<file path="config.mk">
export PLATFORM = ihp-sg13g2
export DESIGN_NAME = prog_loader
export DESIGN_NICKNAME = d
export VERILOG_FILES = /design/src/rtl/prog_loader.sv
export SDC_FILE = /design/constraint.sdc
export NUM_CORES = 1
export LEC_CHECK = 0
export ABC_AREA = 1
export ABC_CLOCK_PERIOD_IN_PS = 2300
export BUFFER_PORTS_ARGS = -buffer_cell sg13g2_buf_2
export CORE_ASPECT_RATIO = 0.8
export CORE_UTILIZATION = 25
export DETAILED_ROUTE_END_ITERATION = 10
export GPL_TIMING_DRIVEN = 0
export SYNTH_ARGS = -nofsm -noshare
export SYNTH_HDL_FRONTEND = slang
export SYNTH_SLANG_ARGS = --single-unit
export TNS_END_PERCENT = 20
</file>
<file path="constraint.sdc">
create_clock -name clk -period 2.3 [get_ports clk]
set_clock_uncertainty 0.15 [all_clocks]
set_input_delay 0.23 -clock clk [delete_from_list [all_inputs] [get_ports clk]]
set_output_delay 0.23 -clock clk [all_outputs]
set_load 0.005 [all_outputs]
</file>
<file path="src/rtl/prog_loader.sv">
// prog_loader: receives a framed program over an 8-bit valid/ready byte
// stream, packs every three bytes into a 24-bit instruction word and writes
// the words sequentially into instruction memory. The core stays held in
// reset (cpu_run low) until the whole frame has arrived with a good checksum.
//
// Frame: N, then 3*N payload bytes sent MSB byte first, then C.
//   N == 0 means 2^ADDR_W words.
//   C is the mod-256 sum of the payload bytes only (N is not included).
module prog_loader #(
  parameter int ADDR_W = 8,
  parameter int OP_W   = 24   // fixed at three bytes
) (
  input  logic              clk,
  input  logic              rst,
  input  logic [7:0]        in_data,
  input  logic              in_valid,
  output logic              in_ready,
  input  logic              reload,
  output logic              imem_we,
  output logic [ADDR_W-1:0] imem_addr,
  output logic [OP_W-1:0]   imem_wdata,
  output logic              cpu_run,
  output logic              done,
  output logic              err
);

  localparam logic [2:0] S_HDR  = 3'd0;
  localparam logic [2:0] S_LOAD = 3'd1;
  localparam logic [2:0] S_CSUM = 3'd2;
  localparam logic [2:0] S_RUN  = 3'd3;
  localparam logic [2:0] S_ERR  = 3'd4;

  logic [2:0]        state;
  logic [ADDR_W:0]   words_left;  // one bit wider so N == 0 can mean 2^ADDR_W
  logic [1:0]        byte_idx;
  logic [ADDR_W-1:0] word_addr;
  logic [7:0]        acc;
  logic [15:0]       asm_reg;     // first two bytes of the word being built
  logic              xfer;

  // Accept bytes only while a frame is in progress; never while in reset.
  // NOTE: every output of an always_comb is assigned a default first, so no
  // path through the block can leave it unassigned and infer a latch.
  always_comb begin
    in_ready = 1'b0;
    if (!rst && (state == S_HDR || state == S_LOAD || state == S_CSUM))
      in_ready = 1'b1;
  end

  assign xfer = in_valid && in_ready;

  // Frame FSM, word assembly, checksum accumulation and the registered outputs.
  // NOTE: sequential state uses non-blocking assignments only, so every
  // register samples values from before the edge, whatever the statement order.
  always_ff @(posedge clk) begin
    if (rst) begin
      state      <= S_HDR;
      words_left <= '0;
      byte_idx   <= '0;
      word_addr  <= '0;
      acc        <= '0;
      asm_reg    <= '0;
      imem_we    <= 1'b0;
      imem_addr  <= '0;
      imem_wdata <= '0;
      cpu_run    <= 1'b0;
      done       <= 1'b0;
      err        <= 1'b0;
    end else begin
      imem_we <= 1'b0;
      case (state)
        S_HDR: begin
          if (xfer) begin
            if (in_data == 8'd0)
              words_left <= {1'b1, {ADDR_W{1'b0}}};
            else
              words_left <= {{(ADDR_W + 1 - 8){1'b0}}, in_data};
            byte_idx  <= '0;
            word_addr <= '0;
            acc       <= '0;
            state     <= S_LOAD;
          end
        end

        S_LOAD: begin
          if (xfer) begin
            acc     <= acc + in_data;
            asm_reg <= {asm_reg[7:0], in_data};
            if (byte_idx == 2'd2) begin
              byte_idx   <= '0;
              imem_we    <= 1'b1;
              imem_addr  <= word_addr;
              imem_wdata <= {asm_reg, in_data};
              word_addr  <= word_addr + 1'b1;
              words_left <= words_left - 1'b1;
              if (words_left == {{ADDR_W{1'b0}}, 1'b1})
                state <= S_CSUM;
            end else begin
              byte_idx <= byte_idx + 2'd1;
            end
          end
        end

        S_CSUM: begin
          if (xfer) begin
            if (in_data == acc) begin
              state   <= S_RUN;
              cpu_run <= 1'b1;
              done    <= 1'b1;
            end else begin
              state <= S_ERR;
              err   <= 1'b1;
            end
          end
        end

        S_RUN: begin
          if (reload) begin
            state   <= S_HDR;
            cpu_run <= 1'b0;
            done    <= 1'b0;
          end
        end

        S_ERR: begin
          // Sticky until rst; reload deliberately ignored.
        end

        default: state <= S_HDR;
      endcase
    end
  end

endmodule

</file>
<file path="ihp-sg13g2_excerpts/config.mk">
# Some lines of ihp-sg13g2/config.mk
# A value set with ?= is a default, which the design's own settings replace.
export DONT_USE_CELLS += \
sg13g2_lgcp_1 \
sg13g2_sighold \
sg13g2_slgcp_1 \
sg13g2_dfrbp_2
export IO_PLACER_V ?= Metal2
export IO_PLACER_H ?= Metal3
export MIN_ROUTING_LAYER    ?= Metal2
export MAX_ROUTING_LAYER    ?= Metal5
</file>
<file path="ihp-sg13g2_excerpts/tech.lef">
# Some lines of ihp-sg13g2/lef/sg13g2_tech.lef
LAYER Metal1
  TYPE ROUTING ;
  DIRECTION HORIZONTAL ;
  PITCH 0.42 ;
  WIDTH 0.16 ;
END Metal1
LAYER Metal2
  TYPE ROUTING ;
  DIRECTION VERTICAL ;
  PITCH 0.48 ;
  WIDTH 0.20 ;
END Metal2
LAYER Metal3
  TYPE ROUTING ;
  DIRECTION HORIZONTAL ;
  PITCH 0.42 ;
  WIDTH 0.20 ;
END Metal3
LAYER Metal4
  TYPE ROUTING ;
  DIRECTION VERTICAL ;
  PITCH 0.48 ;
  WIDTH 0.20 ;
END Metal4
LAYER Metal5
  TYPE ROUTING ;
  DIRECTION HORIZONTAL ;
  PITCH 0.42 ;
  WIDTH 0.20 ;
END Metal5
# Some lines of ihp-sg13g2/lef/sg13g2_stdcell.lef
SITE CoreSite
  CLASS CORE ;
  SIZE 0.48 BY 3.78 ;
END CoreSite
</file>
<file path="ihp-sg13g2_excerpts/setRC.tcl">
# Some lines of ihp-sg13g2/setRC.tcl
# Resistance in kohm and capacitance in pF, per um of wire. Final timing uses extracted values instead.
set_layer_rc -layer Metal2 -resistance 2.53519E-03 -capacitance 1.69121E-04
set_layer_rc -layer Metal3 -resistance 1.54329E-03 -capacitance 1.82832E-04
set_layer_rc -layer Metal4 -resistance 6.31424E-04 -capacitance 1.66454E-04
set_layer_rc -layer Metal5 -resistance 6.84051E-04 -capacitance 8.57431E-05
set_wire_rc -signal -resistance 2.07259E-03 -capacitance 1.73072E-04
set_wire_rc -clock -resistance 2.48603E-03 -capacitance 1.44812E-04
</file>
<file path="ihp-sg13g2_excerpts/cells.lib">
/* Parts of the Liberty data used for synthesis and timing (excerpt, values as in the source). It
   holds, for a selection of cell families, the type with the most instances after synthesis (run
   1). Some cells of the worst setup path after layout (run 1) are included. Delay tables are given
   for some arcs of that path, cut to the rows and columns near its slews and loads. Where several
   tables fit an arc's edges, the slowest sets its delay; tables that set no delay on this path are
   left out. Everything else is left out. */
/* ihp-sg13g2/lib/sg13g2_stdcell_typ_1p20V_25C.lib */
library (sg13g2_stdcell_typ_1p20V_25C) {
  delay_model : table_lookup;
  capacitive_load_unit (1,pf);
  leakage_power_unit : "1pW";
  time_unit : "1ns";
  voltage_unit : "1V";
  nom_temperature : 25;
  nom_voltage : 1.2;
  operating_conditions (sg13g2_stdcell_typ_1p20V_25C) {
    process : 1;
    temperature : 25;
    voltage : 1.2;
  }
  lu_table_template (TIMING_DELAY_7x7ds1) {
    variable_1 : input_net_transition;
    variable_2 : total_output_net_capacitance;
  }
  cell (sg13g2_a21oi_1) {
    area : 9.072;
    cell_leakage_power : 114.477;
    pin (Y) {
      direction : "output";
      function : "!((A1*A2)+B1)";
      timing () {
        related_pin : "B1";
        timing_sense : negative_unate;
        timing_type : combinational;
        when : "(A1 * !A2)";
        cell_rise (TIMING_DELAY_7x7ds1) {
          index_1 ("0.0186, 0.0966");
          index_2 ("0.001, 0.0234");
          values ( \
            "0.0442518, 0.177882", \
            "0.0714742, 0.213119" \
          );
        }
      }
    }
    pin (A1) {
      direction : "input";
      capacitance : 0.00301392;
      rise_capacitance : 0.00298592;
      fall_capacitance : 0.00304192;
    }
    pin (A2) {
      direction : "input";
      capacitance : 0.00304949;
      rise_capacitance : 0.00309582;
      fall_capacitance : 0.00300316;
    }
    pin (B1) {
      direction : "input";
      capacitance : 0.00287829;
      rise_capacitance : 0.0029488;
      fall_capacitance : 0.00280779;
    }
  }
  cell (sg13g2_buf_2) {
    area : 9.072;
    pin (X) {
      direction : "output";
      function : "A";
      timing () {
        related_pin : "A";
        timing_sense : positive_unate;
        timing_type : combinational;
        cell_fall (TIMING_DELAY_7x7ds1) {
          index_1 ("0.0186, 0.0966");
          index_2 ("0.001, 0.0468, 0.078");
          values ( \
            "0.0610477, 0.122568, 0.157706", \
            "0.0973287, 0.160149, 0.195372" \
          );
        }
      }
    }
    pin (A) {
      direction : "input";
      capacitance : 0.00261926;
      rise_capacitance : 0.002663;
      fall_capacitance : 0.00257552;
    }
  }
  cell (sg13g2_dfrbpq_1) {
    area : 48.9888;
    cell_leakage_power : 510.516;
    pin (Q) {
      direction : "output";
      function : "IQ";
    }
    pin (CLK) {
      direction : "input";
      capacitance : 0.00276968;
      rise_capacitance : 0.00296935;
      fall_capacitance : 0.00253673;
    }
    pin (D) {
      direction : "input";
      capacitance : 0.00141962;
      rise_capacitance : 0.00140953;
      fall_capacitance : 0.00142972;
    }
    pin (RESET_B) {
      direction : "input";
      capacitance : 0.00508666;
      rise_capacitance : 0.00509659;
      fall_capacitance : 0.00507838;
    }
    ff (IQ,IQN) {
      clear : "RESET_B'";
      clocked_on : "CLK";
      next_state : "D";
    }
  }
  cell (sg13g2_inv_1) {
    area : 5.4432;
    cell_leakage_power : 63.0032;
    pin (Y) {
      direction : "output";
      function : "!(A)";
    }
    pin (A) {
      direction : "input";
      capacitance : 0.00286745;
      rise_capacitance : 0.0029192;
      fall_capacitance : 0.00281571;
    }
  }
  cell (sg13g2_inv_4) {
    area : 10.8864;
    pin (Y) {
      direction : "output";
      function : "!(A)";
      timing () {
        related_pin : "A";
        timing_sense : negative_unate;
        timing_type : combinational;
        cell_rise (TIMING_DELAY_7x7ds1) {
          index_1 ("0.0186, 0.0966, 0.174");
          index_2 ("0.001, 0.0936");
          values ( \
            "0.01671, 0.0844096", \
            "0.031066, 0.126824", \
            "0.0379709, 0.16034" \
          );
        }
      }
    }
    pin (A) {
      direction : "input";
      capacitance : 0.0112211;
      rise_capacitance : 0.0114223;
      fall_capacitance : 0.0110198;
    }
  }
  cell (sg13g2_nand2_2) {
    area : 10.8864;
    pin (Y) {
      direction : "output";
      function : "!(A*B)";
      timing () {
        related_pin : "A";
        timing_sense : negative_unate;
        timing_type : combinational;
        cell_fall (TIMING_DELAY_7x7ds1) {
          index_1 ("0.0966, 0.174");
          index_2 ("0.001, 0.0468, 0.078");
          values ( \
            "0.0486642, 0.169885, 0.237191", \
            "0.0604594, 0.205843, 0.277278" \
          );
        }
      }
    }
    pin (A) {
      direction : "input";
      capacitance : 0.00559162;
      rise_capacitance : 0.00568422;
      fall_capacitance : 0.00549903;
    }
    pin (B) {
      direction : "input";
      capacitance : 0.00571313;
      rise_capacitance : 0.00595231;
      fall_capacitance : 0.00547395;
    }
  }
  cell (sg13g2_nor2_2) {
    area : 10.8864;
    pin (Y) {
      direction : "output";
      function : "!(A+B)";
      timing () {
        related_pin : "B";
        timing_sense : negative_unate;
        timing_type : combinational;
        cell_rise (TIMING_DELAY_7x7ds1) {
          index_1 ("0.0186, 0.0966, 0.174");
          index_2 ("0.039, 0.0648, 0.108");
          values ( \
            "0.144975, 0.219761, 0.344584", \
            "0.179925, 0.255235, 0.380412", \
            "0.212425, 0.289809, 0.415365" \
          );
        }
      }
    }
    pin (A) {
      direction : "input";
      capacitance : 0.00580332;
      rise_capacitance : 0.0057576;
      fall_capacitance : 0.00584904;
    }
    pin (B) {
      direction : "input";
      capacitance : 0.00560432;
      rise_capacitance : 0.00575112;
      fall_capacitance : 0.00545751;
    }
  }
  cell (sg13g2_o21ai_1) {
    area : 9.072;
    cell_leakage_power : 126.64;
    pin (Y) {
      direction : "output";
      function : "!((A1+A2)*B1)";
      timing () {
        related_pin : "A2";
        timing_sense : negative_unate;
        timing_type : combinational;
        cell_fall (TIMING_DELAY_7x7ds1) {
          index_1 ("0.0966, 0.174, 0.3294");
          index_2 ("0.001, 0.0234");
          values ( \
            "0.0625656, 0.168741", \
            "0.0752713, 0.197652", \
            "0.0903018, 0.244209" \
          );
        }
      }
    }
    pin (A1) {
      direction : "input";
      capacitance : 0.00337155;
      rise_capacitance : 0.00346418;
      fall_capacitance : 0.00327892;
    }
    pin (A2) {
      direction : "input";
      capacitance : 0.0033406;
      rise_capacitance : 0.00352754;
      fall_capacitance : 0.00315366;
    }
    pin (B1) {
      direction : "input";
      capacitance : 0.00320963;
      rise_capacitance : 0.00329962;
      fall_capacitance : 0.00311964;
    }
  }
}
</file>
=== After elaboration in Yosys (flattened, before gate mapping) ===
Index checks and enable logic that the tools add are counted.

* Register bits: 81
* Logic and storage cells: 79
* Bits of input ports: 12
* Output and inout port bits: 37

* Add/subtract/negate cells: 4
* Muxes and demuxes: 29
* Equality and inequality tests: 14
* Reductions and logical operators: 17
* Bitwise logic cells: 4

{| class="wikitable"
|+ Operators by type and width
! kind !! number
|-
| 9-bit 2-to-1 mux || 4
|-
| 8-bit 2-to-1 mux || 4
|-
| 8-bit case mux with 2 select lines || 2
|-
| 3-bit 2-to-1 mux || 7
|-
| 9-bit case mux with 2 select lines || 1
|-
| 3-bit case mux with 5 select lines || 1
|-
| 9-bit by 1-bit equality test with 1-bit output, second input constant || 1
|-
| 3-bit AND reduction || 3
|-
| 9-bit by 1-bit subtractor with 9-bit output, second input constant || 1
|-
| 8-bit by 1-bit adder with 8-bit output, second input constant || 1
|-
| 8-bit adder || 1
|-
| 8-bit equality test || 1
|-
| 8-bit zero test || 1
|-
| 2-bit inequality test, second input constant || 4
|-
| 4-bit AND reduction || 2
|-
| 7-bit AND reduction || 1
|-
| 3-bit by 2-bit equality test with 1-bit output, second input constant || 2
|-
| 2-bit 2-to-1 mux || 3
|-
| 2-bit by 1-bit inequality test with 1-bit output, second input constant || 3
|-
| 1-bit 2-to-1 mux || 5
|-
| 1-bit inverter || 4
|-
| 2-bit case mux with 2 select lines || 1
|-
| 2-bit nonzero test || 2
|-
| 3-bit by 1-bit equality test with 1-bit output, second input constant || 1
|-
| 10 further kinds || 12
|}

=== Depth between registers and ports, before layout ===
Gate-level depths: netlist (run 1).

* Word-level depth: 8
* Gate-level depth with buffers: 15
* Depth with buffers taken out: 15

=== Worst setup path after synthesis (run 1) ===
Ideal clock, no wire load.

* Path kind: input to register
* From: input rst
* To: register word_addr[7]
* Slack: 0.699 ns
* Path buffers: 1
* Stages: 15
* Data required time: 2.029 ns
* Data arrival time: 1.330 ns
* Setup time: 0.121 ns
* Cell sequence: buf_4 > inv_4 > nand2_2 > nor2b_2 > nand2_2 > nor2_2 > inv_4 > nor3_2 > nand2_2 > nor2_2 > nand2_2 > nor2_2 > nand2_2 > xnor2_1 > nor2_1

* Cells in the longest elaborated chain, start to end: 6
* Elaborated cells between the ends (all ways): 7
* Those cells by class: 2 x eq/ne; 1 x mux; 4 x reduce/logical

{| class="wikitable"
|+ RTL lines
! element !! RTL line !! text
|-
| start, declared || 14 || <nowiki>input logic rst,</nowiki>
|-
| 1-bit zero test || 46 || <nowiki>if (!rst && (state == S_HDR || state == S_LOAD || state == S_CSUM))</nowiki>
|-
| 1-bit logical AND || 46 ||
|-
| 1-bit 2-to-1 mux || 46 ||
|-
| 1-bit logical AND || 50 || <nowiki>assign xfer = in_valid && in_ready;</nowiki>
|-
| 2-bit inequality test (no line) || -- ||
|-
| 4-bit AND reduction (no line) || -- ||
|-
| end signal, assigned || 94 || <nowiki>word_addr <= word_addr + 1'b1;</nowiki>
|-
| end, declared || 36 || <nowiki>logic [ADDR_W-1:0] word_addr;</nowiki>
|}

Several ways; a longest one is shown, not always the timed one.
A chain may end at the register's enable or synchronous reset.

=== Final worst setup path (run 1) ===
* From: input rst
* To: register imem_addr[4]

* Cells in the longest elaborated chain, start to end: 5

{| class="wikitable"
|+ RTL lines
! element !! RTL line !! text
|-
| 1-bit zero test || 46 ||
|-
| 1-bit logical AND || 46 ||
|-
| 1-bit 2-to-1 mux || 46 ||
|-
| 1-bit logical AND || 50 ||
|-
| 3-bit AND reduction (no line) || -- ||
|-
| end signal, assigned || 92 || <nowiki>imem_addr <= word_addr;</nowiki>
|-
| end, declared || 20 || <nowiki>output logic [ADDR_W-1:0] imem_addr,</nowiki>
|}

Several ways; a longest one is shown, not always the timed one.

=== Use of the excerpt's cells after synthesis (run 1) ===
{| class="wikitable"
|+ Cells by type
! cell type !! number !! area of all instances (µm²)
|-
| dfrbpq_1 || 81 || 3,968.1
|-
| a21oi_1 || 80 || 725.8
|-
| o21ai_1 || 70 || 635.0
|-
| inv_1 || 60 || 326.6
|-
| nand2_2 || 6 || 65.3
|-
| nor2_2 || 3 || 32.7
|-
| inv_4 || 2 || 21.8
|-
| buf_2 || 2 || 18.1
|-
| other types (20) || 135 || 1,184.7
|-
| all cells || 439 || 6,978.1
|}

=== Cell delays on the worst setup path of the routed design (run 1) ===
With extracted wires. A load is pins plus wire; the timer also models wire resistance, so a delay can differ from the table's value at that load.

* Path kind: input to register
* Arrival at the input port: 0.2300 ns

{| class="wikitable"
|+ Arc by arc
! cell type !! pins !! edge in and out !! wire delay to the input (ns) !! input slew (ns) !! output load (pF) !! arc delay (ns)
|-
| dlygate4sd3_1 || A to X || fall to fall || 0.0000 || 0.0000 || 0.0061 || 0.3664
|-
| buf_4 || A to X || fall to fall || 0.0001 || 0.0453 || 0.0350 || 0.0985
|-
| inv_4 || A to Y || fall to rise || 0.0008 || 0.0407 || 0.0452 || 0.0566
|-
| nand2_2 || B to Y || rise to fall || 0.0006 || 0.0555 || 0.0096 || 0.0647
|-
| nor2b_2 || A to Y || fall to rise || 0.0000 || 0.0506 || 0.0249 || 0.1130
|-
| nand2_2 || A to Y || rise to fall || 0.0004 || 0.1196 || 0.0118 || 0.0824
|-
| nor2_2 || B to Y || fall to rise || 0.0001 || 0.0612 || 0.0497 || 0.1945
|-
| inv_4 || A to Y || rise to fall || 0.0013 || 0.2173 || 0.0114 || 0.0565
|-
| buf_2 || A to X || fall to fall || 0.0000 || 0.0422 || 0.0421 || 0.1273
|-
| nor2_1 || B to Y || fall to rise || 0.0003 || 0.0768 || 0.0039 || 0.0710
|-
| buf_2 || A to X || rise to rise || 0.0000 || 0.0609 || 0.0643 || 0.1712
|-
| buf_1 || A to X || rise to rise || 0.0006 || 0.1372 || 0.0224 || 0.1573
|-
| buf_1 || A to X || rise to rise || 0.0006 || 0.0994 || 0.0425 || 0.2030
|-
| o21ai_1 || A2 to Y || rise to fall || 0.0005 || 0.1782 || 0.0039 || 0.0914
|-
| a21oi_1 || B1 to Y || fall to rise || 0.0000 || 0.0578 || 0.0056 || 0.0863
|}

* Data arrival time: 2.1756 ns
* Data required time: 2.3159 ns
* Slack: 0.1402 ns

==> metrics.txt, run 1 <==
# TYPE chip_impl_metric gauge
chip_impl_metric{name="design.final.nets",unit=""} 620
chip_impl_metric{name="placed_area",unit="um2"} 8140
chip_impl_metric{name="area_growth",unit="%"} 29.1
chip_impl_metric{name="crit_fanout",unit=""} 8
chip_impl_info{name="reg2reg_from",value="state[2]"} 1
chip_impl_metric{name="htreeDepth",unit=""} 4
chip_impl_info{name="outcome",value="complete, but fails checks"} 1
chip_impl_metric{name="postRouteWirelength",unit="um"} 14200
chip_impl_metric{name="yosysWarningCount",unit=""} 1
chip_impl_metric{name="num_antenna_cells",unit=""} 0
chip_impl_metric{name="average_wire_per_cell_in_the_routed_design",unit="um"} 22.9
chip_impl_metric{name="dpl.hpwl",unit="um"} 11100
chip_impl_metric{name="post-route-cell-area",unit="um2"} 9010
chip_impl_info{name="worstHoldStart",value="in_data[1]"} 1
chip_impl_metric{name="synth_top_area_frac",unit=""} 0.569
chip_impl_metric{name="drt-initial-drc-count",unit=""} 137
chip_impl_info{name="netlist.top_cell.by_area",value="sg13g2_dfrbpq_1"} 1
chip_impl_metric{name="place.detailed.instances",unit=""} 587
chip_impl_info{name="crit_family",value="buffers and inverters"} 1
chip_impl_metric{name="core_area",unit="um2"} 27500
chip_impl_metric{name="maxCapViolations",unit=""} 0
chip_impl_metric{name="fanout_violations",unit=""} 1
chip_impl_metric{name="cellLeakagePower",unit="nW"} 1190
chip_impl_metric{name="final_period_util",unit=""} 0.939
chip_impl_metric{name="grt_pass1_vias",unit=""} 3454
chip_impl_metric{name="mappedNetlistArea",unit="um2"} 6980
chip_impl_info{name="worstSetupStartpointType",value="input port"} 1
chip_impl_metric{name="hold_viol",unit=""} 0
chip_impl_metric{name="die_height",unit="um"} 184
chip_impl_metric{name="pwr_density_cell",unit="nW/um2"} 424
chip_impl_metric{name="dr.pass1.iters",unit=""} 4
chip_impl_metric{name="taps",unit=""} 0
chip_impl_info{name="critPathKind",value="input port to flop"} 1
chip_impl_metric{name="max_slew.worst_pin.slew",unit="ns"} 0.240
chip_impl_metric{name="cts-buffers-inserted",unit=""} 17
chip_impl_metric{name="post_route_cells_drive_above_1_share",unit=""} 0.134
chip_impl_info{name="timing.critical_path.from",value="rst"} 1
chip_impl_metric{name="final_max_slew_viol_count",unit=""} 0
chip_impl_info{name="violations",value="fanout limit"} 1
chip_impl_info{name="path_cells",value="dlygate4sd3_1 > buf_4 > inv_4 > nand2_2 > nor2b_2 > nand2_2 > nor2_2 > inv_4 > buf_2 > nor2_1 > buf_2 > buf_1 > buf_1 > o21ai_1 > a21oi_1"} 1
chip_impl_info{name="synth.area.top_cells",value="sg13g2_dfrbpq_1 (57%), sg13g2_a21oi_1 (10%), sg13g2_o21ai_1 (9.1%)"} 1
chip_impl_metric{name="path_buf_inv",unit=""} 8
chip_impl_metric{name="cts_max_path_buffers",unit=""} 2
chip_impl_metric{name="post_synth.cell_area_avg",unit="um2"} 15.9
chip_impl_metric{name="post_drt_via_cell_ratio",unit=""} 5.34
chip_impl_metric{name="post_synth_inst_count",unit=""} 439
chip_impl_metric{name="ant_nets",unit=""} 0
chip_impl_metric{name="floorplan.rows",unit=""} 39
chip_impl_metric{name="portBuffers",unit=""} 47
chip_impl_info{name="post_synth_most_frequent_cells",value="sg13g2_dfrbpq_1 (81), sg13g2_a21oi_1 (80), sg13g2_o21ai_1 (70)"} 1
chip_impl_metric{name="tns",unit="ns"} 0
chip_impl_metric{name="vdd_drop_max",unit="V"} 0.00552
chip_impl_metric{name="number_of_flip_flops_under_the_largest_register_name",unit=""} 24
chip_impl_metric{name="report.final.setup_viol",unit=""} 0
chip_impl_info{name="ys.flop_type",value="sg13g2_dfrbpq_1"} 1
chip_impl_metric{name="yosys.cell_types.count",unit=""} 28
chip_impl_info{name="cts_root_buf",value="sg13g2_buf_8"} 1
chip_impl_metric{name="wire_length_of_the_first_global_routing_pass",unit="um"} 22200
chip_impl_metric{name="maximum_number_of_pins_on_one_net_before_global_route_repair",unit=""} 17
chip_impl_metric{name="overflow",unit=""} 0
chip_impl_metric{name="finalWorstPathRequiredPeriod",unit="ns"} 2.16
chip_impl_metric{name="timing.critical_path.slowest_cell_delay",unit="ns"} 0.37
chip_impl_metric{name="cp_data_arrival_time",unit="ns"} 2.18
chip_impl_metric{name="drc_violation_count_after_routing",unit=""} 0
chip_impl_metric{name="seq_area_frac_synth",unit=""} 0.569
chip_impl_info{name="hold_wc_path_type",value="input port to flop"} 1
chip_impl_info{name="unrepaired_setup_endpoints_after_global_routing",value="no"} 1
chip_impl_metric{name="postSynthRegisterBits",unit=""} 81
chip_impl_metric{name="initial_core_util",unit=""} 0.254
chip_impl_info{name="tritoncts",value="built"} 1
chip_impl_metric{name="grtUsageTotal",unit=""} 0.0486
chip_impl_metric{name="final-instance-count-excl-fill",unit=""} 621
chip_impl_metric{name="maxClockFrequency",unit="MHz"} 463
chip_impl_metric{name="clkTransAtPathRegs",unit="ns"} 0.03
chip_impl_metric{name="detailroute.via_count",unit=""} 3315
chip_impl_metric{name="worstSkewPairLatency",unit="ns"} 0.30
chip_impl_metric{name="place_congestion",unit=""} 0.497
chip_impl_info{name="leading_cell_type_by_number_of_instances_after_synthesis",value="sg13g2_dfrbpq_1"} 1
chip_impl_metric{name="antenna_found_initial",unit=""} 0
chip_impl_metric{name="io-pin-count",unit=""} 49
chip_impl_metric{name="max-slew-margin-rel",unit=""} 0.904
chip_impl_metric{name="critPathRequiredTime",unit="ns"} 2.32
chip_impl_metric{name="fp.dieArea",unit="um2"} 40900
chip_impl_info{name="timing.critical_path.slowest_stage_cell",value="sg13g2_dlygate4sd3_1"} 1
chip_impl_info{name="worst_setup_path_end_kind",value="flop"} 1
chip_impl_metric{name="die_wd",unit="um"} 222
chip_impl_metric{name="cts.sinks",unit=""} 81
==> power by group <==
group          total, mW  switching (mW)  internal [mW]
sequential          2.02          0.0250           1.99
combinational      0.248           0.162         0.0867
clock               1.56           0.494           1.06
total               3.82           0.680           3.14
==> what timing repair did <==
| action | CTS | global route |
|---|---|---|
| hold buffers | 2 | 0 |
| setup endpoints to repair | 0 | 23 |
| resized for setup | 0 | 3 |
| setup buffers | 0 | 0 |
| hold endpoints to repair | 2 | 0 |
==> cells by family after synthesis <==
kind of cell,share of synthesized area
other,0.00104
DFF,0.569
xor gates and xnor gates,0.0229
buffers and inverters,0.0733
AOI/OAI and AO/OA,0.205
and+or+nand+nor,0.129
==> layout by cell type (no fill, tap or decap) <==
master                 n
sg13g2_inv_4           2
sg13g2_nor2b_1         3
sg13g2_nand3b_1        1
sg13g2_tiehi          81
sg13g2_or4_1           1
sg13g2_a221oi_1        1
sg13g2_nor2_1         31
sg13g2_dlygate4sd3_1   2
sg13g2_nor4_1          3
sg13g2_buf_8           1
sg13g2_buf_4           1
sg13g2_nand2b_1        5
sg13g2_nor3_1         11
sg13g2_buf_16         16
sg13g2_nor2_2          3
sg13g2_dfrbpq_1       81
sg13g2_xnor2_1         5
sg13g2_a21o_1          2
sg13g2_nand2_2         6
sg13g2_a22oi_1         3
sg13g2_nand3_1         5
sg13g2_o21ai_1        70
sg13g2_nand2_1        34
sg13g2_buf_2          52
sg13g2_nor2b_2         1
sg13g2_nor3_2          1
sg13g2_nand4_1         2
sg13g2_buf_1          36
sg13g2_a21oi_1        80
sg13g2_inv_1          75
sg13g2_xor2_1          6
==> stage by stage <==
step	hold WS (ns)	total power [mW]	utilization	setup slack, ns
floorplan	0.118	2.18	-	0.699
global placement	0.128	2.26	0.291	0.415
detailed placement	0.127	2.27	0.296	0.0705
CTS	0.00431	3.84	0.328	0.0669
global route	0.00764	3.95	0.328	0.00338
finish	0.0187	3.82	0.328	0.140
==> worst register-to-register path: cells and delay by family, from the launching register on <==
family	cells	stage delay, ns
and+or+nand+nor	4	0.46
buffers and inverters	7	0.95
DFF	1	0.20
AOI/OAI and AO/OA	2	0.25
==> final timing paths <==
check	to	slack (ns)	cells past startpoint
worst max-delay path	imem_addr[4]	0.14	15
worst min-delay path	imem_wdata[1]	0.02	3
worst min register to register	imem_wdata[7]	0.13	2
worst max register to register	imem_wdata[10]	0.16	13
==> cell type report <==
type                       instances  area, um2
timing repair buffer              70        617
tie                               81        588
multi-input combinational        274       2490
clock inverter                    15       81.6
sequential                        81       3970
fill                            1813      18400
clock buffer                      17        749
inverter                          62        348
buffer                            21        163
==> routing by layer <==
metal | up-vias | GRT usage | wire [um]
Metal5 | - | 0 | 0
Metal4 | 0 | 0 | 227
Metal3 | 37 | 0.0931 | 7380
Metal2 | 1482 | 0.101 | 6630
Metal1 | 1796 | - | -
(Power assumes the default switching activity.)
==> run 2: changes to the inputs <==
ABC_CLOCK_PERIOD_IN_PS = 2080   (was 2300)
CAP_MARGIN = 10   (was not set)
CORE_UTILIZATION = 58   (was 25)
PLACE_DENSITY = 0.82   (was not set)
clock period = 2.08 ns   (was 2.3 ns; I/O delays follow)
==> metrics.txt, run 2 (synthesis results as in run 1) <==
# TYPE chip_impl_metric gauge
chip_impl_metric{name="rrSetupSlack",unit="ns"} 0.18
chip_impl_metric{name="max_slew.worst_pin.slew",unit="ns"} 0.210
chip_impl_metric{name="clock_power_share",unit=""} 0.290
chip_impl_metric{name="internal-power",unit="mW"} 2.90
chip_impl_metric{name="final_period_util",unit=""} 0.936
chip_impl_metric{name="taps",unit=""} 0
chip_impl_info{name="outcome",value="complete, but fails checks"} 1
chip_impl_info{name="violations",value="fanout limit"} 1
chip_impl_metric{name="drt-initial-drc-count",unit=""} 227
chip_impl_metric{name="number_of_flip_flops_under_the_largest_register_name",unit=""} 24
chip_impl_metric{name="nFillCells",unit=""} 528
chip_impl_metric{name="max-slew-margin-rel",unit=""} 0.916
chip_impl_metric{name="grt_pass1_vias",unit=""} 3513
chip_impl_metric{name="final-instance-count-excl-fill",unit=""} 630
chip_impl_info{name="cts_root_buf",value="sg13g2_buf_4"} 1
chip_impl_metric{name="vdd_drop_max",unit="V"} 0.00367
chip_impl_metric{name="share_comb_of_total_power",unit=""} 0.081
chip_impl_metric{name="worstSkewPairLatency",unit="ns"} 0.33
chip_impl_metric{name="antenna_found_initial",unit=""} 0
chip_impl_metric{name="dr_wl_metal4",unit="um"} 687
chip_impl_metric{name="fanout_violations",unit=""} 1
chip_impl_metric{name="place_congestion",unit=""} 0.505
chip_impl_metric{name="final_max_slew_viol_count",unit=""} 0
chip_impl_info{name="worst_setup_path_end_kind",value="flop"} 1
chip_impl_info{name="reg2reg_from",value="state[0]"} 1
chip_impl_metric{name="cts.sinks",unit=""} 81
chip_impl_metric{name="wirelength_metal2",unit="um"} 6960
chip_impl_metric{name="finish.utilization",unit=""} 0.762
chip_impl_metric{name="maxClockFrequency",unit="MHz"} 514
chip_impl_info{name="unrepaired_setup_endpoints_after_global_routing",value="no"} 1
chip_impl_metric{name="postRouteWirelength",unit="um"} 13500
chip_impl_metric{name="crit_fanout",unit=""} 8
chip_impl_info{name="critPathKind",value="input port to flop"} 1
chip_impl_info{name="regToRegEndpoint",value="imem_wdata[17]"} 1
chip_impl_metric{name="power_frac_seq",unit=""} 0.629
chip_impl_metric{name="portBuffers",unit=""} 47
chip_impl_metric{name="ant_nets",unit=""} 0
chip_impl_info{name="path_cells",value="dlygate4sd3_1 > buf_4 > inv_4 > nand2_2 > nor2b_2 > nand2_2 > nor2_2 > inv_4 > buf_2 > nor2_1 > buf_2 > buf_1 > buf_1 > o21ai_1 > a21oi_1"} 1
chip_impl_metric{name="detailroute.wirelength.metal3",unit="um"} 5840
chip_impl_metric{name="power.switching_fraction",unit=""} 0.179
chip_impl_metric{name="average_wire_per_cell_in_the_routed_design",unit="um"} 21.4
chip_impl_metric{name="post_drt_via_cell_ratio",unit=""} 5.57
chip_impl_metric{name="maxCapViolations",unit=""} 0
chip_impl_metric{name="timing.critical_path.slowest_cell_delay",unit="ns"} 0.37
chip_impl_metric{name="net-switching-power",unit="uW"} 633
chip_impl_info{name="route.top_layer_used",value="Metal5"} 1
chip_impl_metric{name="finalWorstPathRequiredPeriod",unit="ns"} 1.95
chip_impl_metric{name="die_wd",unit="um"} 158
chip_impl_metric{name="dr.pass1.iters",unit=""} 4
chip_impl_metric{name="maximum_number_of_pins_on_one_net_before_global_route_repair",unit=""} 17
chip_impl_metric{name="p_total",unit="mW"} 3.54
chip_impl_info{name="most-common-layout-cells",value="sg13g2_dfrbpq_1 (81), sg13g2_tiehi (81), sg13g2_a21oi_1 (80), sg13g2_inv_1 (74), sg13g2_o21ai_1 (70)"} 1
chip_impl_metric{name="report.final.setup_viol",unit=""} 0
chip_impl_metric{name="cts-buffers-inserted",unit=""} 17
chip_impl_metric{name="floorplan.rows",unit=""} 25
chip_impl_metric{name="ff2ff_path_depth",unit=""} 13
chip_impl_metric{name="cp_data_arrival_time",unit="ns"} 2.01
chip_impl_metric{name="die_height",unit="um"} 133
chip_impl_metric{name="area_growth",unit="%"} 25.9
chip_impl_info{name="worstSetupStartpointType",value="input port"} 1
chip_impl_metric{name="grtUsageTotal",unit=""} 0.0914
chip_impl_info{name="timing.critical_path.from",value="rst"} 1
chip_impl_metric{name="fp.dieArea",unit="um2"} 21000
chip_impl_metric{name="dpl.hpwl",unit="um"} 10400
chip_impl_metric{name="drc_violation_count_after_routing",unit=""} 0
chip_impl_metric{name="htreeDepth",unit=""} 4
chip_impl_metric{name="clkTransAtPathRegs",unit="ns"} 0.04
chip_impl_info{name="tritoncts",value="built"} 1
chip_impl_metric{name="core_area",unit="um2"} 11500
chip_impl_metric{name="initial_core_util",unit=""} 0.606
chip_impl_metric{name="io-pin-count",unit=""} 49
chip_impl_info{name="hold_wc_path_type",value="input port to flop"} 1
chip_impl_metric{name="cts_max_path_buffers",unit=""} 2
chip_impl_metric{name="design.final.nets",unit=""} 629
chip_impl_info{name="crit_path_end",value="imem_wdata[17]"} 1
chip_impl_metric{name="place.detailed.instances",unit=""} 587
chip_impl_metric{name="wire_length_of_the_first_global_routing_pass",unit="um"} 22000
chip_impl_metric{name="critPathRequiredTime",unit="ns"} 2.14
chip_impl_metric{name="overflow",unit=""} 0
chip_impl_metric{name="hold_viol",unit=""} 0
chip_impl_metric{name="num_antenna_cells",unit=""} 0
chip_impl_metric{name="tns",unit="ns"} 0
chip_impl_metric{name="cellLeakagePower",unit="nW"} 217
chip_impl_metric{name="detailroute.via_count",unit=""} 3508
chip_impl_metric{name="post_route_cells_drive_above_1_share",unit=""} 0.135
chip_impl_info{name="timing.critical_path.slowest_stage_cell",value="sg13g2_dlygate4sd3_1"} 1
chip_impl_metric{name="pwr_density_cell",unit="nW/um2"} 403
==> run 2: cell type report <==
cell class	instances	area, um2	share of cell area
clock inverter	15	81.6	0.00930
buffer	21	163	0.0186
sequential	81	3970	0.452
multi-input combinational	274	2490	0.284
timing repair buffer	79	746	0.0849
tie	81	588	0.0669
inverter	62	350	0.0399
clock buffer	17	392	0.0446
==> run 2: worst min-delay path by stage <==
stage / startpoint / cells after the start / to / slack (ns)
after detailed placement: imem_wdata[13] / 2 / imem_wdata[13] / 0.13
final: in_valid / 4 / words_left[6] / 0.03
after global placement: imem_wdata[13] / 2 / imem_wdata[13] / 0.13
after CTS: in_valid / 4 / words_left[6] / 0.02
after global routing: in_valid / 4 / err / 0.03
after floorplan: asm_reg[8] / 2 / imem_wdata[16] / 0.12
==> run 2: critical path: cells and delay by family <==
kind	cells	cell delay [ns]
buffers and inverters	8	1.17
AO/OA/AOI/OAI	2	0.19
AND/OR/NAND/NOR	5	0.44
==> run 2: repair_timing <==
| item | 4_1_cts | 5_1_grt |
|---|---|---|
| hold endpoints to repair | 20 | 0 |
| hold buffers | 9 | 0 |
| setup buffers | 0 | 2 |
| endpoints found under the setup margin | 13 | 30 |
| pin swaps | 0 | 1 |
| gates resized for setup | 3 | 2 |
==> run 2: metal layers <==
layer   vias to the layer above  track usage
Metal2                     1575        0.229
Metal3                      116        0.144
Metal5                        -            0
Metal1                     1813            -
Metal4                        4      0.00129
==> run 2: per-stage QoR <==
stage          hold slack (ns)  setup slack [ns]  instance area [um2]
2_1_floorplan            0.118             0.501                 7560
3_3_place_gp             0.125             0.290                 7990
3_5_place_dp             0.129            -0.101                 8140
4_1_cts                 0.0165            0.0463                 8770
5_1_grt                 0.0266            0.0205                 8780
6_report                0.0333             0.134                 8780
==> run 2: power groups by stage <==
stage	sequential (mW)	clock, mW	combinational [mW]
2_1_floorplan	2.24	0	0.170
3_3_place_gp	2.24	0	0.244
4_1_cts	2.23	1.04	0.278
3_5_place_dp	2.25	0	0.264
6_report	2.23	1.03	0.285
5_1_grt	2.23	1.11	0.322
==> run 3: changes to the inputs <==
ABC_AREA = not set   (was 1)
CORE_UTILIZATION = 59   (was 58)
==> metrics.txt, run 3 <==
# TYPE chip_impl_metric gauge
chip_impl_metric{name="io-pin-count",unit=""} 49
chip_impl_info{name="timing.critical_path.slowest_stage_cell",value="sg13g2_dfrbpq_1"} 1
chip_impl_metric{name="post_synth.cell_area_avg",unit="um2"} 15.4
chip_impl_metric{name="grt_pass1_vias",unit=""} 4044
chip_impl_metric{name="vdd_drop_max",unit="V"} 0.00600
chip_impl_metric{name="htreeDepth",unit=""} 4
chip_impl_info{name="synth.area.top_cells",value="sg13g2_dfrbpq_1 (50%), sg13g2_nand2_1 (11%), sg13g2_a21oi_1 (7.7%)"} 1
chip_impl_metric{name="dr.pass1.iters",unit=""} 5
chip_impl_metric{name="antenna_found_initial",unit=""} 0
chip_impl_metric{name="detailroute.via_count",unit=""} 4139
chip_impl_info{name="violations",value="fanout limit"} 1
chip_impl_metric{name="wire_length_of_the_first_global_routing_pass",unit="um"} 26400
chip_impl_info{name="post_synth_most_frequent_cells",value="sg13g2_nand2_1 (125), sg13g2_dfrbpq_1 (81), sg13g2_a21oi_1 (67)"} 1
chip_impl_metric{name="initial_core_util",unit=""} 0.602
chip_impl_metric{name="core_area",unit="um2"} 13200
chip_impl_metric{name="design.final.nets",unit=""} 704
chip_impl_metric{name="portBuffers",unit=""} 41
chip_impl_metric{name="fanout_violations",unit=""} 1
chip_impl_metric{name="maxClockFrequency",unit="MHz"} 522
chip_impl_metric{name="ant_nets",unit=""} 0
chip_impl_metric{name="average_wire_per_cell_in_the_routed_design",unit="um"} 23.4
chip_impl_metric{name="yosys.cell_types.count",unit=""} 37
chip_impl_info{name="final_common_cell",value="sg13g2_nand2_1"} 1
chip_impl_metric{name="postCtsSetupBuffers",unit=""} 0
chip_impl_metric{name="yosysWarningCount",unit=""} 1
chip_impl_info{name="outcome",value="complete, but fails checks"} 1
chip_impl_metric{name="post-route-cell-area",unit="um2"} 9710
chip_impl_metric{name="p_total",unit="mW"} 3.57
chip_impl_metric{name="timing.critical_path.slowest_cell_delay",unit="ns"} 0.17
chip_impl_metric{name="floorplan.rows",unit=""} 27
chip_impl_metric{name="crit_fanout",unit=""} 8
chip_impl_info{name="cts_root_buf",value="sg13g2_buf_4"} 1
chip_impl_metric{name="final_period_util",unit=""} 0.921
chip_impl_metric{name="number_of_flip_flops_under_the_largest_register_name",unit=""} 24
chip_impl_metric{name="hold_viol",unit=""} 0
chip_impl_info{name="worstSetupStartpointType",value="flop"} 1
chip_impl_metric{name="pwr_density_cell",unit="nW/um2"} 367
chip_impl_metric{name="grtUsageTotal",unit=""} 0.101
chip_impl_metric{name="postSynthRegisterBits",unit=""} 81
chip_impl_info{name="critPathKind",value="flop to flop"} 1
chip_impl_metric{name="placed_area",unit="um2"} 9110
chip_impl_metric{name="die_height",unit="um"} 139
chip_impl_metric{name="report.final.setup_viol",unit=""} 0
chip_impl_metric{name="overflow",unit=""} 0
chip_impl_metric{name="fin_hold_ws",unit="ns"} 0.0272
chip_impl_info{name="hold_wc_path_type",value="input port to flop"} 1
chip_impl_metric{name="max_slew.worst_pin.slew",unit="ns"} 0.296
chip_impl_info{name="ys.flop_type",value="sg13g2_dfrbpq_1"} 1
chip_impl_info{name="leading_cell_type_by_number_of_instances_after_synthesis",value="sg13g2_nand2_1"} 1
chip_impl_metric{name="synth_top_area_frac",unit=""} 0.500
chip_impl_metric{name="maxCapViolations",unit=""} 0
chip_impl_metric{name="finalWorstPathRequiredPeriod",unit="ns"} 1.92
chip_impl_info{name="crit_top_cell",value="sg13g2_buf_2"} 1
chip_impl_info{name="tritoncts",value="built"} 1
chip_impl_metric{name="drt-initial-drc-count",unit=""} 448
chip_impl_metric{name="cellLeakagePower",unit="nW"} 267
chip_impl_metric{name="num_antenna_cells",unit=""} 0
chip_impl_metric{name="mappedNetlistArea",unit="um2"} 7930
chip_impl_metric{name="taps",unit=""} 0
chip_impl_metric{name="finalWorstSetupSlack",unit="ns"} 0.164
chip_impl_metric{name="place_ws",unit="ns"} -0.0510
chip_impl_metric{name="final_max_slew_viol_count",unit=""} 0
chip_impl_metric{name="die_wd",unit="um"} 165
chip_impl_metric{name="critPathRequiredTime",unit="ns"} 2.13
chip_impl_metric{name="fp.dieArea",unit="um2"} 22800
chip_impl_info{name="unrepaired_setup_endpoints_after_global_routing",value="no"} 1
chip_impl_metric{name="post_drt_via_cell_ratio",unit=""} 5.87
chip_impl_metric{name="max-slew-margin-rel",unit=""} 0.882
chip_impl_metric{name="dpl.hpwl",unit="um"} 12700
chip_impl_info{name="path_cells",value="buf_2 > nor2_2 > and2_1 > buf_1 > buf_2 > buf_2 > nand2_1 > buf_4 > inv_4 > buf_2 > buf_4 > buf_2 > nand2_1 > a21oi_1"} 1
chip_impl_metric{name="drc_violation_count_after_routing",unit=""} 0
chip_impl_metric{name="post_route_cells_drive_above_1_share",unit=""} 0.126
chip_impl_info{name="worst_setup_path_end_kind",value="flop"} 1
chip_impl_metric{name="seq_area_frac_synth",unit=""} 0.500
chip_impl_metric{name="cp_data_arrival_time",unit="ns"} 1.96
chip_impl_metric{name="worstSkewPairLatency",unit="ns"} 0.34
chip_impl_metric{name="post_synth_inst_count",unit=""} 514
chip_impl_metric{name="cts_max_path_buffers",unit=""} 2
chip_impl_metric{name="tns",unit="ns"} 0
chip_impl_metric{name="nFillCells",unit=""} 615
chip_impl_metric{name="area_growth",unit="%"} 22.4
chip_impl_info{name="most-common-layout-cells",value="sg13g2_nand2_1 (125), sg13g2_dfrbpq_1 (81), sg13g2_tiehi (81), sg13g2_a21oi_1 (67), sg13g2_buf_2 (57)"} 1
chip_impl_metric{name="finish.utilization",unit=""} 0.737
chip_impl_metric{name="place_congestion",unit=""} 0.501
chip_impl_metric{name="final-instance-count-excl-fill",unit=""} 705
chip_impl_metric{name="cts.sinks",unit=""} 81
chip_impl_info{name="netlist.top_cell.by_area",value="sg13g2_dfrbpq_1"} 1
chip_impl_metric{name="cts-buffers-inserted",unit=""} 17
chip_impl_metric{name="clkTransAtPathRegs",unit="ns"} 0.04
chip_impl_metric{name="place.detailed.instances",unit=""} 666
chip_impl_metric{name="maximum_number_of_pins_on_one_net_before_global_route_repair",unit=""} 17
chip_impl_metric{name="postRouteWirelength",unit="um"} 16500
[run 3: cell types whose count changed after synthesis, moves of 6 or more]
cell | before | now
sg13g2_a21oi_1 | 80 | 67
sg13g2_a221oi_1 | 1 | 7
sg13g2_a22oi_1 | 3 | 13
sg13g2_and2_1 | 0 | 11
sg13g2_buf_1 | 18 | 27
sg13g2_buf_2 | 2 | 10
sg13g2_inv_1 | 60 | 11
sg13g2_nand2_1 | 34 | 125
sg13g2_o21ai_1 | 70 | 25
sg13g2_xor2_1 | 6 | 12
[run 3: timing repair]
item	4_1_cts	5_1_grt
gates cloned	0	0
setup endpoints to repair	21	23
hold buffers	7	0
endpoints found under the hold margin	12	0
gates resized for setup	2	4
[run 3: cell type report]
type / instances / area [um2] / area share
buffer: 45 / 461 / 0.0475
clock inverter: 15 / 81.6 / 0.00841
tie: 81 / 588 / 0.0605
multi-input combinational: 375 / 3430 / 0.353
clock buffer: 17 / 392 / 0.0404
sequential: 81 / 3970 / 0.409
timing repair buffer: 79 / 722 / 0.0744
inverter: 12 / 70.8 / 0.00729
[run 3: power by group]
part           switching [mW]  internal (mW)
clock                   0.432          0.602
sequential             0.0252           2.16
combinational           0.217          0.126
[run 3: worst max-delay path, delay by kind of cell (launching register included)]
| family | cells | cell delay (ns) |
|---|---|---|
| buffers and inverters | 9 | 0.98 |
| DFF | 1 | 0.17 |
| and+or+nand+nor | 4 | 0.38 |
| AOI/OAI and AO/OA | 1 | 0.10 |
[run 3: worst paths after layout]
check | depth (start not counted) | slack [ns] | to | start
setup / recovery | 14 | 0.16 | imem_wdata[5] | state[2]
hold reg to reg | 2 | 0.14 | err | err
hold / removal | 3 | 0.03 | done | rst
setup reg to reg | 14 | 0.16 | imem_wdata[5] | state[2]
[run 3: logic make-up (layout without fill, tap and decap cells)]
kind of cell	Yosys count	in the layout	synth area share
XOR/XNOR	17	17	0.0311
multiplexers	5	5	0.0114
AO/OA/AOI/OAI	121	121	0.151
buffers and inverters	57	168	0.0670
AND/OR/NAND/NOR	232	232	0.239
flip-flops	81	81	0.500
other	1	81	0.000915
[run 3: layer usage]
layer	vias up	routed length, um	track usage
Metal1	2087	-	-
Metal2	1871	8530	0.249
Metal3	172	7050	0.156
Metal4	9	869	0.00785
Metal5	-	45	0
